`config.mk`:
```
export PLATFORM = ihp-sg13g2
export DESIGN_NAME = linebuf_ctrl
export DESIGN_NICKNAME = d
export VERILOG_FILES = /design/src/rtl/linebuf_ctrl.sv
export SDC_FILE = /design/constraint.sdc
export NUM_CORES = 1
export LEC_CHECK = 0
export BUFFER_PORTS_ARGS = -buffer_cell sg13g2_buf_2
export CORE_MARGIN = 20
export CORE_UTILIZATION = 48
export CTS_BUF_LIST = sg13g2_buf_16
export DETAILED_ROUTE_END_ITERATION = 10
export GPL_TIMING_DRIVEN = 1
export PLACE_DENSITY = 0.7
export SETUP_SLACK_MARGIN = 0.4
export SLEW_MARGIN = 0
export SYNTH_ARGS = -nofsm -noshare
export SYNTH_HDL_FRONTEND = slang
export SYNTH_SLANG_ARGS = --single-unit
```
`constraint.sdc`:
```
create_clock -name clk -period 1.4 [get_ports clk]
set_input_delay 0.21 -clock clk [delete_from_list [all_inputs] [get_ports clk]]
set_output_delay 0.21 -clock clk [all_outputs]
set_load 0.02 [all_outputs]
```
`src/rtl/linebuf_ctrl.sv`:
```
// Line buffer sequencer: frame/line position tracking, line_end restart pulse and
// IDLE->FILL->RUN window-valid sequencing. Optional stats via LINEBUF_CTRL_STATS_EN.
module linebuf_ctrl #(
    parameter int SCREENWIDTH = 1600,
    parameter int LINE_END    = 2048,
    parameter int MAX_LINES   = 1024,
    parameter int BUF_DEPTH   = 3,
    parameter int CW          = $clog2(LINE_END),
    parameter int RW          = $clog2(MAX_LINES)
) (
    input  logic          clk,
    input  logic          rst,
    input  logic          dv_i,
    input  logic          vs_i,
    output logic          line_end_o,
    output logic [CW-1:0] col_o,
    output logic [RW-1:0] row_o,
    output logic          win_valid_o,
    output logic          run_o,
    output logic          ovf_o,
    output logic [CW-1:0] width_o,
    output logic [RW-1:0] height_o
);

    localparam logic [CW-1:0] COL_MAX   = CW'(SCREENWIDTH - 1);
    localparam logic [CW-1:0] WIN_COL   = CW'(BUF_DEPTH - 1);
    localparam logic [RW-1:0] ROW_MAX   = RW'(MAX_LINES - 1);
    localparam logic [RW-1:0] FILL_LAST = RW'(BUF_DEPTH - 2);

    typedef enum logic [1:0] {S_IDLE, S_FILL, S_RUN} state_t;

    state_t        r_state;
    logic          r_dv_q;
    logic          r_vs_q;
    logic          r_inline;   // at least one beat counted in the current line
    logic          w_fs;
    logic          w_le;
    logic          w_ovf_beat;
    logic [CW-1:0] w_pcol;

    assign w_fs       = ~r_vs_q & vs_i;
    // A line end only counts for a line whose beats were counted in this frame.
    assign w_le       = r_dv_q & ~dv_i & r_inline & (r_state != S_IDLE);
    assign w_ovf_beat = r_inline && (col_o == COL_MAX);
    assign w_pcol     = !r_inline ? '0 : (w_ovf_beat ? col_o : col_o + CW'(1));

    always_ff @(posedge clk or posedge rst) begin
        if (rst) begin
            r_state     <= S_IDLE;
            r_dv_q      <= 1'b0;
            r_vs_q      <= 1'b0;
            r_inline    <= 1'b0;
            line_end_o  <= 1'b0;
            col_o       <= '0;
            row_o       <= '0;
            win_valid_o <= 1'b0;
            run_o       <= 1'b0;
            ovf_o       <= 1'b0;
        end else begin
            r_dv_q      <= dv_i;
            r_vs_q      <= vs_i;
            line_end_o  <= w_fs | w_le;
            win_valid_o <= 1'b0;
            if (w_fs) begin
                row_o       <= '0;
                col_o       <= '0;
                ovf_o       <= 1'b0;
                r_inline    <= dv_i;
                r_state     <= (BUF_DEPTH == 1) ? S_RUN : S_FILL;
                run_o       <= (BUF_DEPTH == 1);
                win_valid_o <= (BUF_DEPTH == 1) && dv_i;
            end else if (r_state != S_IDLE) begin
                if (w_le) begin
                    col_o    <= '0;
                    r_inline <= 1'b0;
                    if (row_o != ROW_MAX)
                        row_o <= row_o + RW'(1);
                    if (r_state == S_FILL && row_o == FILL_LAST) begin
                        r_state <= S_RUN;
                        run_o   <= 1'b1;
                    end
                end else if (dv_i) begin
                    col_o       <= w_pcol;
                    r_inline    <= 1'b1;
                    if (w_ovf_beat)
                        ovf_o <= 1'b1;
                    win_valid_o <= (r_state == S_RUN) && !w_ovf_beat && (w_pcol >= WIN_COL);
                end
            end
        end
    end

`ifdef LINEBUF_CTRL_STATS_EN
    // col_o holds the saturated column of the last pixel when the line end is seen.
    always_ff @(posedge clk or posedge rst) begin
        if (rst) begin
            width_o  <= '0;
            height_o <= '0;
        end else if (w_fs) begin
            height_o <= row_o;
        end else if (w_le) begin
            width_o  <= col_o + CW'(1);
        end
    end
`else
    assign width_o  = '0;
    assign height_o = '0;
`endif

endmodule

```
==> results.ini <==
[global_routing]
antenna_found_initial=0
grt_first_pass_wirelength_um=10000
grt_max_degree=9
grt_overflow_total=0
grt_use_total_pct=6.51
grt_pass1_vias=1667

[power]
vdd_ir_drop_max_mv=6.28
pwr_density_cell_nw_per_um2=653
p_leak_nw=138

[synthesis]
synth_cells=203
yosysTopAreaCell=dfrbpq_1
synth_cell_types=31
synthSimpleGateAreaFrac_pct=26.0
syn-cell-area_um2=3010
synth_xor_area_share_pct=0.483
ys_ff_latch=29
synth_compound_area_share_pct=15.4
synth_warnings=1
synth_comb_area_leader=simple AND/OR/NAND/NOR gates
synth_ff_type=dfrbpq_1
seq_area_frac_synth_pct=47.2
avgSynthCellArea_um2=14.8
synth.area.top_cells=dfrbpq_1 (47%), o21ai_1 (6.6%), buf_1 (5.5%)
synth_top_area_share_pct=47.2
muxShareOfSynthArea_pct=1.21

[die]
chipWidth_um=119
taps=0
core_um2=5950
fp.dieArea_um2=14200
ios=50
die_h_um=119
rows=20
initial_core_util_pct=50.5

[timing]
period_minus_slack_ns=1.02
drv_fanout=0
finalSetupViolations=0
grt_setup_unrepaired=yes
hold_viol=0
max_clock_freq_mhz=979
slew_viol_final=0
skew_ns=0.00225
fin_crit_sh_pct=73.0
maxSlewHeadroom_pct=90.3
tightest_slew_ns=0.244
tns_ns=0

[worst_setup_path]
crit_type=reg -> reg
cp_max_fo=4
crit_path_end_kind=register
cp.arrival_ns=1.05
cp-start-kind=register
cp.required_ns=1.43

[cts]
cts_root_buf=buf_16
clkLatencyLatePin_ns=0.16
numCtsBuffers=9
cts_hold_buf=0
clk_pin_slew_ns=0.02
cts.path.max_buffers=2
htreeDepth=3
clock-sinks=29
tritoncts=done

[detailed_routing]
ant_nets=0
num_vias=1737
drc=0
route.detailed.wl_per_inst_um=23.1
first_iter_violations=76
via_per_inst=5.79
first_pass_iters=4
wirelength_um=6930

[layout]
stdcell_count=300
nFillCells=273
drive_gt1_share_pct=28.3
area_growth_pct=41.7
antennaDiodeCount=0
final-seq-area_um2=1450
multi_input_area_um2=1390
nNetsFinal=299

[place]
hpwl_um=4440
dp.cells=238
portBuffers=28
place_congestion=0.534

[run]
maxCapViolCount=0

[hold_path]
min-delay-path-class=in -> reg

[run_status]
status=finished, final reports clean

==> layout make-up <==
class	count	area share, %
clock inverter	7	0.894
inverter	14	1.79
tie	21	3.57
sequential	29	34.0
timing repair buffer	87	17.7
clock buffer	9	9.57
multi-input combinational	133	32.5
==> cells in the mapped netlist, types with 2 or more instances <==
library cell and instances:
a21o_1 5, a21oi_1 18, a22oi_1 2, and2_1 3, and4_1 2, buf_1 23
buf_2 2, dfrbpq_1 29, inv_1 14, mux2_1 2, nand2_1 8, nand2b_1 5
nand3_1 12, nand3b_1 2, nand4_1 6, nor2_1 17, nor3_1 10, nor4_1 5
o21ai_1 22, or2_1 2, or2_2 2, or3_1 2, or4_1 2
==> layout by cell type (no fill, tap or decap), types with 6 or more instances in the layout <==
master / instances
buf_1: 44
buf_2: 38
o21ai_1: 22
inv_1: 21
tielo: 21
a21oi_1: 17
nor2_1: 16
dfrbpq_2: 15
dfrbpq_1: 14
nand3_1: 12
buf_16: 9
nand2_1: 7
nand4_1: 6
==> registers in the layout, summed over array words and instances, names as in the netlist <==
name         flops
col_o           11
line_end_o       1
ovf_o            1
r_dv_q           1
r_inline         1
r_state          1
r_vs_q           1
row_o           10
run_o            1
win_valid_o      1
==> stage by stage <==
stage / util [%] / cell area (um2) / total power [mW] / setup slack, ns / hold WS, ns
floorplan: - / 3200 / 1.40 / 0.356 / 0.242
global placement: 55.8 / 3320 / 1.45 / 0.264 / 0.292
detailed placement: 55.8 / 3320 / 1.45 / 0.264 / 0.296
CTS: 66.4 / 3950 / 2.76 / 0.377 / 0.150
global route: 71.6 / 4260 / 2.86 / 0.315 / 0.148
finish: 71.6 / 4260 / 2.78 / 0.378 / 0.154
==> report_power, final <==
group / switching (mW) / internal (mW)
Clock: 0.331 / 0.946
Sequential: 0.0359 / 1.19
Combinational: 0.174 / 0.110
Total: 0.541 / 2.24
==> layer usage <==
layer   up-vias  GRT usage [%]  wire length (um)
Metal1      892              -                 -
Metal2      794           15.1              3460
Metal3       51           11.3              3200
Metal4        0          0.136               268
Metal5        -              0                 0
==> worst paths after layout <==
kind                           from       end  slack, ns  depth (start not counted)
max in group asynchronous       rst  col_o[3]       0.67                          3
max                        col_o[2]  col_o[9]       0.38                          7
min in group asynchronous       rst  row_o[2]       0.42                          2
max reg2reg                col_o[2]  col_o[9]       0.38                          7
min                            vs_i    r_vs_q       0.15                          1
min reg2reg                   ovf_o     ovf_o       0.31                          2
==> cell families (layout without fill, tap and decap cells) <==
group / count (synthesis) / after routing
AO/OA/AOI/OAI: 48 / 48
XOR/XNOR: 1 / 1
flip-flops: 29 / 29
other: 1 / 21
multiplexers: 2 / 2
AND/OR/NAND/NOR: 82 / 82
buffers and inverters: 40 / 117
==> timing repair <==
item	in CTS	in global routing
endpoints found under the hold margin	0	0
endpoints found under the setup margin	21	25
pin swaps	10	27
resized for setup	13	23
setup buffers	19	27
==> worst max-delay path, stage by stage (launching register included) <==
cell,delay (ns)
dfrbpq_2,0.19
nand4_1,0.16
buf_1,0.10
buf_2,0.08
buf_8,0.08
nor2_2,0.08
nand4_1,0.13
a22oi_1,0.09
Power figures use the tool's default switching activity.
